### config.mk
export PLATFORM = ihp-sg13g2
export DESIGN_NAME = norefpot_rom_uart_streamer
export DESIGN_NICKNAME = d
export VERILOG_FILES = /design/src/rtl/norefpot_rom_uart_streamer.sv
export SDC_FILE = /design/constraint.sdc
export NUM_CORES = 1
export LEC_CHECK = 0
export BUFFER_PORTS_ARGS = -buffer_cell sg13g2_buf_4
export CAP_MARGIN = 20
export CORE_MARGIN = 20
export CORE_UTILIZATION = 48
export DETAILED_ROUTE_END_ITERATION = 7
export PLACE_DENSITY = 0.69
export SYNTH_ARGS = -nofsm -noshare
export SYNTH_HDL_FRONTEND = slang
export SYNTH_SLANG_ARGS = --single-unit
export TNS_END_PERCENT = 100
### constraint.sdc
create_clock -name clk -period 1.7 [get_ports clk]
set_input_delay 0.17 -clock clk [delete_from_list [all_inputs] [get_ports clk]]
set_output_delay 0.17 -clock clk [all_outputs]
set_load 0.01 [all_outputs]
### src/rtl/norefpot_rom_uart_streamer.sv
// Self-running sample source: a ramp ROM is stepped at a fixed sample rate and each
// byte is sent on an 8N1 UART line, LSB first.
module norefpot_rom_uart_streamer #(
    parameter int unsigned BAUD_DIV   = 434,
    parameter int unsigned SAMPLE_DIV = 5000,
    parameter int unsigned ADDR_W     = 8
) (
    input  logic clk,
    input  logic rst,
    output logic TxD,
    output logic TxD_busy,
    output logic ena2
);

    localparam int unsigned SampW = (SAMPLE_DIV > 1) ? $clog2(SAMPLE_DIV) : 1;
    localparam int unsigned BaudW = (BAUD_DIV > 1) ? $clog2(BAUD_DIV) : 1;

    typedef logic [SampW-1:0]  samp_t;
    typedef logic [BaudW-1:0]  baud_t;
    typedef logic [ADDR_W-1:0] addr_t;

    localparam samp_t SampLast = samp_t'(SAMPLE_DIV - 1);
    localparam baud_t BaudLast = baud_t'(BAUD_DIV - 1);

    typedef enum logic [1:0] {StIdle, StStart, StData, StStop} state_e;

    state_e     state_q, state_d;
    samp_t      samp_cnt_q, samp_cnt_d;
    baud_t      baud_cnt_q, baud_cnt_d;
    logic [2:0] bit_idx_q, bit_idx_d;
    logic [7:0] shift_q, shift_d;
    addr_t      addr_q, addr_d;
    logic       pending_q, pending_d;
    logic       tx_q, tx_d;
    logic       busy_q, busy_d;

    logic [7:0] rom_byte;
    logic       baud_done;
    logic       frame_done;
    logic       tx_free;
    logic       launch;

    // Ramp ROM: each entry is the low byte of its own address.
    assign rom_byte = 8'(addr_q);

    assign ena2       = (samp_cnt_q == SampLast);
    assign baud_done  = (baud_cnt_q == BaudLast);
    assign frame_done = (state_q == StStop) && baud_done;
    // The edge that ends the stop bit can also start the next frame.
    assign tx_free    = (state_q == StIdle) || frame_done;
    assign launch     = (ena2 || pending_q) && tx_free;

    assign TxD      = tx_q;
    assign TxD_busy = busy_q;

    always_comb begin
        state_d    = state_q;
        samp_cnt_d = ena2 ? samp_t'(0) : samp_cnt_q + samp_t'(1);
        baud_cnt_d = baud_cnt_q;
        bit_idx_d  = bit_idx_q;
        shift_d    = shift_q;
        addr_d     = addr_q;
        pending_d  = pending_q;
        tx_d       = tx_q;
        busy_d     = busy_q;

        if (state_q != StIdle) begin
            baud_cnt_d = baud_done ? baud_t'(0) : baud_cnt_q + baud_t'(1);
        end

        case (state_q)
            StIdle: ;
            StStart: begin
                if (baud_done) begin
                    state_d   = StData;
                    bit_idx_d = 3'd0;
                    tx_d      = shift_q[0];
                end
            end
            StData: begin
                if (baud_done) begin
                    if (bit_idx_q == 3'd7) begin
                        state_d = StStop;
                        tx_d    = 1'b1;
                    end else begin
                        bit_idx_d = bit_idx_q + 3'd1;
                        shift_d   = shift_q >> 1;
                        tx_d      = shift_q[1];
                    end
                end
            end
            StStop: begin
                if (baud_done) begin
                    state_d = StIdle;
                    tx_d    = 1'b1;
                    busy_d  = 1'b0;
                end
            end
            default: state_d = StIdle;
        endcase

        if (launch) begin
            state_d    = StStart;
            baud_cnt_d = baud_t'(0);
            shift_d    = rom_byte;
            addr_d     = addr_q + addr_t'(1);
            pending_d  = 1'b0;
            tx_d       = 1'b0;
            busy_d     = 1'b1;
        end else if (ena2 && !tx_free) begin
            // Only one request is remembered; extra ticks while pending are lost.
            pending_d = 1'b1;
        end
    end

    always_ff @(posedge clk or negedge rst) begin
        if (!rst) begin
            state_q    <= StIdle;
            samp_cnt_q <= samp_t'(0);
            baud_cnt_q <= baud_t'(0);
            bit_idx_q  <= 3'd0;
            shift_q    <= 8'd0;
            addr_q     <= addr_t'(0);
            pending_q  <= 1'b0;
            tx_q       <= 1'b1;
            busy_q     <= 1'b0;
        end else begin
            state_q    <= state_d;
            samp_cnt_q <= samp_cnt_d;
            baud_cnt_q <= baud_cnt_d;
            bit_idx_q  <= bit_idx_d;
            shift_q    <= shift_d;
            addr_q     <= addr_d;
            pending_q  <= pending_d;
            tx_q       <= tx_d;
            busy_q     <= busy_d;
        end
    end

endmodule

[After elaboration in Yosys (flattened, before gate mapping)]
Cells that the tools add are included.
Storage, ports and cells
  flip-flop bits (word level): 46
  logic and storage cells: 76
  output and inout bits: 3
Cells by class
  equal/unequal tests: 14
  reductions and logical operators: 20
  add/sub/neg operators: 4
  multiplexer cells: 29
Operators by type and width (count)
  2-to-1 mux 8 bit: 4
  2-to-1 mux 9 bit: 3
  nonzero test 2 bit: 7
  adder 13 x 1 -> 13 bit, second input constant: 1
  equality test 13 bit, second input constant: 1
  2-to-1 mux 13 bit: 1
  != test 3 bit, second input constant: 4
  2-to-1 mux 1 bit: 10
  2-to-1 mux 2 bit: 5
  adder 9 x 1 -> 9 bit, second input constant: 1
  equality test 9 bit, second input constant: 1
  2-to-1 mux 3 bit: 3
  adder 8 x 1 -> 8 bit, second input constant: 1
  != test 2 bit, second input constant: 4
  AND reduction 4 bit: 2
  one-hot mux 2 bit (3 select lines): 1
  one-hot mux 3 bit (2 select lines): 1
  AND reduction 5 bit: 1
  equality test 2 bit, second input constant: 2
  nonzero test 4 bit: 1
  adder 3 x 1 -> 3 bit, second input constant: 1
  equality test 3 bit, second input constant: 1
  logical AND 1 bit: 3
  one-hot mux 1 bit (3 select lines): 1
  6 further kinds: 7

[Logic depth before layout (Yosys ltp)]
Gate-level depths: netlist of run 1.
  depth in word-level cells: 7
  mapped depth: 8
  gate-level depth less buffers: 6

[Worst setup path after synthesis of run 1]
OpenSTA, ideal clock, no wires.
  path kind: flip-flop to flip-flop
  start point: reg baud_cnt_q[1]
  end point: reg addr_q[3]
  setup slack: 451 ps
  required time: 1578 ps
  clock period less this slack: 1249 ps
  stages on the path, launching flop included: 7
  data arrival time: 1127 ps
  setup time: 122 ps
  path buffers: 0
  cell sequence: dfrbpq_1 -> nand2b_2 -> nor4_2 -> nand3_1 -> a21oi_2 -> nand4_1 -> xnor2_1
Between the ends
  cells in the longest elaborated chain, start to end: 4
Ends and longest elaborated chain
  from (decl): line 29  | baud_t baud_cnt_q, baud_cnt_d;
  from (signal assigned): line 120  | baud_cnt_q <= baud_t'(0);
  from (signal assigned): line 130  | baud_cnt_q <= baud_cnt_d;
  equality test 9 bit: line 47  | assign baud_done = (baud_cnt_q == BaudLast);
  logical AND 1 bit: line 48  | assign frame_done = (state_q == StStop) && baud_done;
  logical OR 1 bit: line 50  | assign tx_free = (state_q == StIdle) || frame_done;
  logical AND 1 bit: line 51  | assign launch = (ena2 || pending_q) && tx_free;
  to (signal assigned): line 123  | addr_q <= addr_t'(0);
  to (signal assigned): line 133  | addr_q <= addr_d;
  to (decl): line 32  | addr_t addr_q, addr_d;
Every way passes these cells.
A chain may end at the register's enable or synchronous reset.

[Final worst setup path of run 1]
  start point: reg baud_cnt_q[5]
  end point: reg addr_q[3]
Same word-level chain as after synthesis.

==> flow_summary.toml, run 1 <==
[yosys]
synth_area_leader_cell = "dfrbpq_1"
syn_inst = 225
synth_commonest_cells = "dfrbpq_1 (46), o21ai_1 (25), nor2_1 (22), nand2_1 (21)"
synth.avg_cell_area_um2 = 17.9
ys_ff_latch = 46
yosys.cell_types.count = 29
synth.cell_area_um2 = 4020
ys_seq_area_share_pct = 56.1
synth_top_area_share_pct = 56.1
yosysWarnings = 1
synth_most_common_cell = "dfrbpq_1"
synthTopCellsByArea = "dfrbpq_1 (56%), xnor2_1 (5.8%), o21ai_1 (5.6%), nor2_1 (4.0%), nand2_1 (3.8%)"
synth_nets = 227
synthFlopType = "dfrbpq_1"

[power_and_ir_drop]
ir_drop_uv = 2160
leakage_nw = 250
p_per_area_nw_per_um2 = 441
totalPowerFinal_mw = 1.89

[global_route]
grt_usage_pct = 4.67
grt_max_degree = 9
gr-total-overflow = 0
antenna_found_initial = 0
grt_pass1_wl_um = 9340
grt_pass1_vias = 1695

[outcome]
outcome = "finished, final reports clean"

[worst_setup_path]
cp-start-kind = "flip-flop"
cp_max_fo = 8
worstSetupPathType = "flip-flop to flip-flop"
arrival_ns = 1.55
worst_setup_path_end_kind = "flip-flop"
crit_required_ns = 1.82

[floorplanning]
die_w_um = 131
io_pins = 5
start_util_pct = 50.7
rows = 23
die-height_um = 131
coreArea_um2 = 7930
die_area_um2 = 17300
num_tap_cells = 0

[place]
dp.cells = 240
routabilityCongestion = 0.456
io_buffers = 4
dpl_cell_area_um2 = 4150
hpwl_um = 3830
post-place-ws_ns = 0.267

[drt]
drc = 0
wire_per_inst_um = 20.8
route.metal4.wl_um = 49
drt_pass1_iterations = 4
route.antenna.remaining_nets = 0
route.metal3.wl_um = 2480
drt-total-wl_um = 5210
vias = 1569
drt_iter0_drc = 70
wl_metal2_um = 2680
via_per_inst = 6.25

[final_layout]
seq_area_um2 = 2250
area_delta_synth_final_pct = 6.96
fin_nets = 253
final_util_pct = 54.2
num_antenna_cells = 0
drive_gt1_share_pct = 7.97
layout.cells.non_filler = 251
fill_cells = 409
multiInputGateArea_um2 = 1660
final_cell_area_um2 = 4300

[cts]
cts_buffer_depth = 2
htree_levels = 3
cts.sinks = 46
cts_resized = 0
clock_latency_ns = 0.23
clockRootBuffer = "buf_4"
cts_tree = "built"
cts_inserted_buffers = 9
hold_buffers = 0
cts_setup_buffers = 0
clkTransAtPathRegs_ns = 0.05

[sta]
rsz0062_at_grt = "false"
fmax_mhz = 698
drv_fanout = 0
relSlewSlack_pct = 90.8
fin_hold_ws_ns = 0.151
setup_tns_ns = 0
finalCritPeriodShare_pct = 84.3
finalSetupViolations = 0
worst_slack_ns = 0.268
worst_clock_skew_ns = 0.00497
drv_slew = 0
min_period_ns = 1.43
worst_pin_slew_ns = 0.230
finalHoldViolCount = 0

[min_path]
hp-class = "input port to async pin"

[flow_run]
maxCapViolations = 0
[power breakdown]
group,switching (mW),internal (mW)
combinational,0.0138,0.00385
clock,0.230,0.198
sequential,0,1.45
total,0.243,1.65
[logic make-up (layout without fill, tap and decap cells)]
kind of cell | after synthesis | count (layout) | synth area share [%]
simple gates | 95 | 95 | 21.4
compound gates | 48 | 48 | 11.6
flops | 46 | 46 | 56.1
xor+xnor | 23 | 23 | 8.31
buf+inv | 13 | 39 | 2.62
[worst paths after layout]
kind                                                 from                   endpoint  slack (ns)  cells past startpoint
worst max-delay path            baud_cnt_q[5]$_DFFE_PN0P_      addr_q[3]$_DFFE_PN0P_        0.27                      7
worst min-delay path                                  rst      addr_q[0]$_DFFE_PN0P_        0.15                      1
worst max register to register  baud_cnt_q[5]$_DFFE_PN0P_      addr_q[3]$_DFFE_PN0P_        0.27                      7
worst min register to register      addr_q[7]$_DFFE_PN0P_      addr_q[7]$_DFFE_PN0P_        0.29                      1
max in group asynchronous                             rst  baud_cnt_q[4]$_DFFE_PN0P_        1.05                      3
min in group clk                    addr_q[7]$_DFFE_PN0P_      addr_q[7]$_DFFE_PN0P_        0.29                      1
[cell usage in the layout (no fill, tap or decap), drive strengths merged, types with 8 or more instances in the layout]
cell and n:
a21oi 18, buf 32, dfrbpq 46, nand2 21, nand3 10, nor2 22
nor2b 8, o21ai 25, xnor2 16
[layer usage]
metal / track usage (%) / up-vias / share of wire (%)
Metal1: - / 866 / -
Metal2: 11.0 / 686 / 51
Metal3: 8.03 / 14 / 48
Metal4: 0 / 3 / 0.94
Metal5: 0 / - / 0.13
[layout make-up]
cell class / count / area share, %
clock inverter: 2 / 0.253
multi-input combinational: 166 / 38.6
sequential: 46 / 52.4
inverter: 5 / 0.633
clock buffer: 9 / 3.04
timing repair buffer: 23 / 5.03
[flip-flops by register name, summed over array words and instances, names as in the netlist]
| name | count |
|---|---|
| baud_cnt_q | 9 |
| addr_q | 8 |
| shift_q | 8 |
| TxD_busy | 1 |
| samp_cnt_q | 13 |
| TxD | 1 |
| pending_q | 1 |
| bit_idx_q | 3 |
| state_q | 2 |
[worst max-delay path, cell delays in order, from the launching register on]
cell	delay, ns
dfrbpq_1	0.26
nand2b_1	0.11
nor4_2	0.15
nand3_1	0.18
a21oi_2	0.19
buf_2	0.17
nand4_1	0.15
xnor2_1	0.11
Note: power is estimated with default switching activity, not from simulation.
==> run 2, diff against run 1 <==
Settings changed: PLACE_DENSITY 0.69 to 0.72.
Clock period 1.7 ns to 1.2 ns, I/O delays scaled along.
==> flow_summary.toml, run 2 (synthesis gave the netlist of run 1 again) <==
[global_route]
antenna_found_initial = 0
grt_usage_pct = 5.12
grt_pass1_wl_um = 10000
grt_max_degree = 9
grt_pass1_vias = 1729
gr-total-overflow = 0

[outcome]
outcome = "finished with violations"
failed_checks = "negative setup slack"

[cts]
clockRootBuffer = "buf_4"
htree_levels = 3
clkTransAtPathRegs_ns = 0.05
cts_inserted_buffers = 9
clock_latency_ns = 0.23
cts.sinks = 46
cts_buffer_depth = 2
cts_tree = "built"

[flow_run]
maxCapViolations = 0

[worst_setup_path]
slowest_stage = "dfrbpq_1"
setup.worst_path.end = "shift_q[1]$_DFFE_PN0P_"
cp_max_fo = 8
crit_required_ns = 1.29
critPathMaxStageDelay_ns = 0.18
worst_setup_path_end_kind = "flip-flop"
cp-startpoint = "baud_cnt_q[1]$_DFFE_PN0P_"
worstSetupPathType = "flip-flop to flip-flop"
path_cells = "nand2b_2, nor4_2, nand3_1, a21oi_2, buf_2, buf_8, nor3_2, a221oi_1"
reg2reg_to = "shift_q[1]$_DFFE_PN0P_"
cp_top_family = "simple AND/OR/NAND/NOR gates"
worst-path-stages = 8
worstRegToRegCells = 8
cp-start-kind = "flip-flop"
crit_buf_inv = 2
r2r_start = "baud_cnt_q[1]$_DFFE_PN0P_"
rrSetupSlack_ns = -0.02
arrival_ns = 1.31

[sta]
worst_pin_slew_ns = 0.230
rsz0062_at_grt = "true"
fmax_mhz = 820
finalCritPeriodShare_pct = 102
worst_slack_ns = -0.0195
min_period_ns = 1.22
fin_hold_ws_ns = 0.225
setup_tns_ns = -0.0195
drv_slew = 0
worst_clock_skew_ns = 0.00712
finalHoldViolCount = 0
drv_fanout = 0
relSlewSlack_pct = 90.8
finalSetupViolations = 1

[floorplanning]
die_area_um2 = 17300
io_pins = 5
num_tap_cells = 0
coreArea_um2 = 7930
start_util_pct = 50.7
rows = 23
die-height_um = 131
die_w_um = 131

[final_layout]
final_common_cell = "buf_1"
fin_nets = 289
drive_gt1_share_pct = 15.3
area_delta_synth_final_pct = 17.7
final_util_pct = 59.6
num_antenna_cells = 0
final_cell_mix = "buf_1 (46), dfrbpq_1 (45), o21ai_1 (25)"
layout.cells.non_filler = 287
reg_top3 = "samp_cnt_q (13), baud_cnt_q (9)"
largest_reg_flops = 13
final_cell_area_um2 = 4730
regMostFlops = "samp_cnt_q"

[drt]
vias = 1709
route.metal4.wl_um = 57
wl_metal2_um = 3460
route.antenna.remaining_nets = 0
route.metal3.wl_um = 2690
via_per_inst = 5.95
drt_iter0_drc = 117
drc = 0
wire_per_inst_um = 21.6
drt_pass1_iterations = 4
drt-total-wl_um = 6200

[power_and_ir_drop]
p_per_area_nw_per_um2 = 570
ir_drop_uv = 3750
leakage_nw = 225
totalPowerFinal_mw = 2.69

[place]
routabilityCongestion = 0.457
dpl_cell_area_um2 = 4440
post-place-ws_ns = -0.0125
dp.cells = 270
io_buffers = 4
hpwl_um = 4410

[min_path]
hp-class = "input port to async pin"
## run 2: cell types whose count changed in the layout (fill, tap and decap cells not counted), moves of 3 or more
cell     before  now
nor2_1       22   18
nand2_2       0    3
nand2_1      21   18
buf_1        16   46
nor2_2        0    4
nor4_2        1    4
nor4_1        3    0
## run 2: worst min-delay path by stage
stage,end,start,cells after the start,slack [ns]
CTS,shift_q[5]$_DFFE_PN0P_,rst,2,0.21
global route,shift_q[5]$_DFFE_PN0P_,rst,2,0.22
detailed placement,TxD$_DFFE_PN1P_,TxD$_DFFE_PN1P_,2,0.28
finish,addr_q[7]$_DFFE_PN0P_,rst,2,0.22
floorplan,TxD$_DFFE_PN1P_,rst,0,0.22
global placement,addr_q[7]$_DFFE_PN0P_,addr_q[7]$_DFFE_PN0P_,1,0.28
## run 2: layout make-up
class / count / area [um2]
Clock inverter: 2 / 10.9
Multi-Input combinational cell: 166 / 1740
Sequential cell: 46 / 2260
Inverter: 5 / 27.2
Fill cell: 411 / 3200
Timing Repair Buffer: 59 / 559
Clock buffer: 9 / 131
## run 2: routing by layer
layer	share of wire [%]	track usage, %	up-vias
Metal1	-	-	934
Metal2	56	13.3	762
Metal3	43	7.82	13
Metal4	0.92	0	0
Metal5	0	0	-
## run 2: report_power, final
part           switching [mW]  internal, mW  total [mW]
clock network           0.333         0.281       0.614
logic                  0.0212       0.00556      0.0268
registers                   0          2.05        2.05
## run 2: what timing repair did
item | in CTS | in global routing
setup buffers | 4 | 5
pin swaps | 2 | 9
hold buffers | 0 | 0
endpoints found under the setup margin | 11 | 33
gates cloned | 0 | 0
resized for setup | 0 | 19
## run 2: worst reg2reg max path, stage delays in order, from the launching register on
cell	delay [ns]
dfrbpq_1	0.18
nand2b_2	0.13
nor4_2	0.16
nand3_1	0.13
a21oi_2	0.15
buf_2	0.12
buf_8	0.09
nor3_2	0.03
a221oi_1	0.09
==> run 3, diff against run 2 <==
Settings changed: RECOVER_POWER set to 100.
==> flow_summary.toml, run 3 (synthesis gave the netlist of run 1 again) <==
[final_layout]
final_common_cell = "buf_1"
area_delta_synth_final_pct = 17.4
reg_top3 = "samp_cnt_q (13), baud_cnt_q (9)"
fin_nets = 289
final_cell_area_um2 = 4720
largest_reg_flops = 13
num_antenna_cells = 0
drive_gt1_share_pct = 13.9
final_cell_mix = "buf_1 (48), dfrbpq_1 (45), o21ai_1 (25)"
final_util_pct = 59.5
regMostFlops = "samp_cnt_q"

[floorplanning]
io_pins = 5
coreArea_um2 = 7930
die_area_um2 = 17300
start_util_pct = 50.7
num_tap_cells = 0
die_w_um = 131
die-height_um = 131
rows = 23

[drt]
vias = 1710
wire_per_inst_um = 21.6
drc = 0
drt_iter0_drc = 117
route.metal3.wl_um = 2680
route.metal4.wl_um = 63
drt-total-wl_um = 6190
drt_pass1_iterations = 4
route.antenna.remaining_nets = 0
wl_metal2_um = 3450
via_per_inst = 5.96

[cts]
cts.sinks = 46
hold_buffers = 0
clkTransAtPathRegs_ns = 0.05
cts_buffer_depth = 2
cts_tree = "built"
htree_levels = 3
cts_inserted_buffers = 9
clock_latency_ns = 0.23
clockRootBuffer = "buf_4"

[power_and_ir_drop]
leakage_nw = 225
ir_drop_uv = 3300
p_per_area_nw_per_um2 = 571

[sta]
relSlewSlack_pct = 90.8
worst_clock_skew_ns = 0.00721
finalCritPeriodShare_pct = 102
worst_slack_ns = -0.0182
drv_slew = 0
finalHoldViolCount = 0
fin_hold_ws_ns = 0.296
worst_pin_slew_ns = 0.230
fmax_mhz = 821
min_period_ns = 1.22
drv_fanout = 0
rsz0062_at_grt = "true"
finalSetupViolations = 1
setup_tns_ns = -0.0182

[worst_setup_path]
crit_buf_inv = 2
worst_setup_path_end_kind = "flip-flop"
crit_required_ns = 1.29
cp_max_fo = 8
rrSetupSlack_ns = -0.02
worstSetupPathType = "flip-flop to flip-flop"
critPathMaxStageDelay_ns = 0.18
cp-start-kind = "flip-flop"
path_cells = "nand2b_2, nor4_2, nand3_1, a21oi_2, buf_2, buf_8, nor3_2, a221oi_1"
arrival_ns = 1.31
cp_top_family = "simple AND/OR/NAND/NOR gates"
slowest_stage = "dfrbpq_1"

[min_path]
hp-class = "flip-flop to flip-flop"

[place]
routabilityCongestion = 0.457
io_buffers = 4
post-place-ws_ns = -0.0125
dpl_cell_area_um2 = 4440
hpwl_um = 4410

[global_route]
grt_pass1_wl_um = 10000
grt_max_degree = 9
grt_pass1_vias = 1729
grt_usage_pct = 5.12
antenna_found_initial = 0
gr-total-overflow = 0

[flow_run]
maxCapViolations = 0

[outcome]
failed_checks = "negative setup slack"
outcome = "finished with violations"
run 3: changes by cell type in the layout (fill, tap and decap cells not counted), sizes merged:
| cell | change |
|---|---|
| buf | -2 |
| dlygate4sd2 | +2 |
run 3: report_power, final:
part	internal [mW]	switching (mW)
Clock	0.281	0.333
Sequential	2.05	0
Combinational	0.00437	0.0210
Total	2.34	0.354
run 3: through the flow:
stage          power (mW)  cells
5_1_grt              2.76    287
4_1_cts              2.72    285
6_report             2.69    287
3_5_place_dp         2.11    270
2_1_floorplan        2.08    225
3_3_place_gp         2.11    270
run 3: per-layer routing:
metal / track usage (%) / up-vias / share of wire (%)
Metal1: - / 934 / -
Metal2: 13.3 / 759 / 56
Metal3: 7.82 / 17 / 43
Metal4: 0 / 0 / 1.0
Metal5: 0 / - / 0
run 3: what timing repair did:
| item | in CTS | in global routing |
|---|---|---|
| setup buffers | 4 | 5 |
| pin swaps | 2 | 9 |
| gates resized for setup | 0 | 19 |
| endpoints found under the setup margin | 11 | 33 |
run 3: layout make-up:
type / instances / area, um2
clock buffers: 9 / 131
clock inverters: 2 / 10.9
fillers: 412 / 3210
inverters: 5 / 27.2
multi-input cells: 166 / 1740
flip-flops and latches: 46 / 2260
repair buffers: 59 / 550
run 3: path summary, 6_finish.rpt:
| kind | startpoint | to | cells past startpoint |
|---|---|---|---|
| setup / recovery | baud_cnt_q[1]$_DFFE_PN0P_ | shift_q[1]$_DFFE_PN0P_ | 8 |
| hold / removal | addr_q[7]$_DFFE_PN0P_ | addr_q[7]$_DFFE_PN0P_ | 1 |
| setup reg to reg | baud_cnt_q[1]$_DFFE_PN0P_ | shift_q[1]$_DFFE_PN0P_ | 8 |
| hold reg to reg | addr_q[7]$_DFFE_PN0P_ | addr_q[7]$_DFFE_PN0P_ | 1 |
| max in group asynchronous | rst | TxD$_DFFE_PN1P_ | 2 |
| min in group asynchronous | rst | shift_q[5]$_DFFE_PN0P_ | 2 |
run 3: worst reg2reg max path, stage delays in order, from the launching register on:
cell      delay, ns
dfrbpq_1       0.18
nand2b_2       0.13
nor4_2         0.16
nand3_1        0.13
a21oi_2        0.15
buf_2          0.12
buf_8          0.09
nor3_2         0.03
a221oi_1       0.09
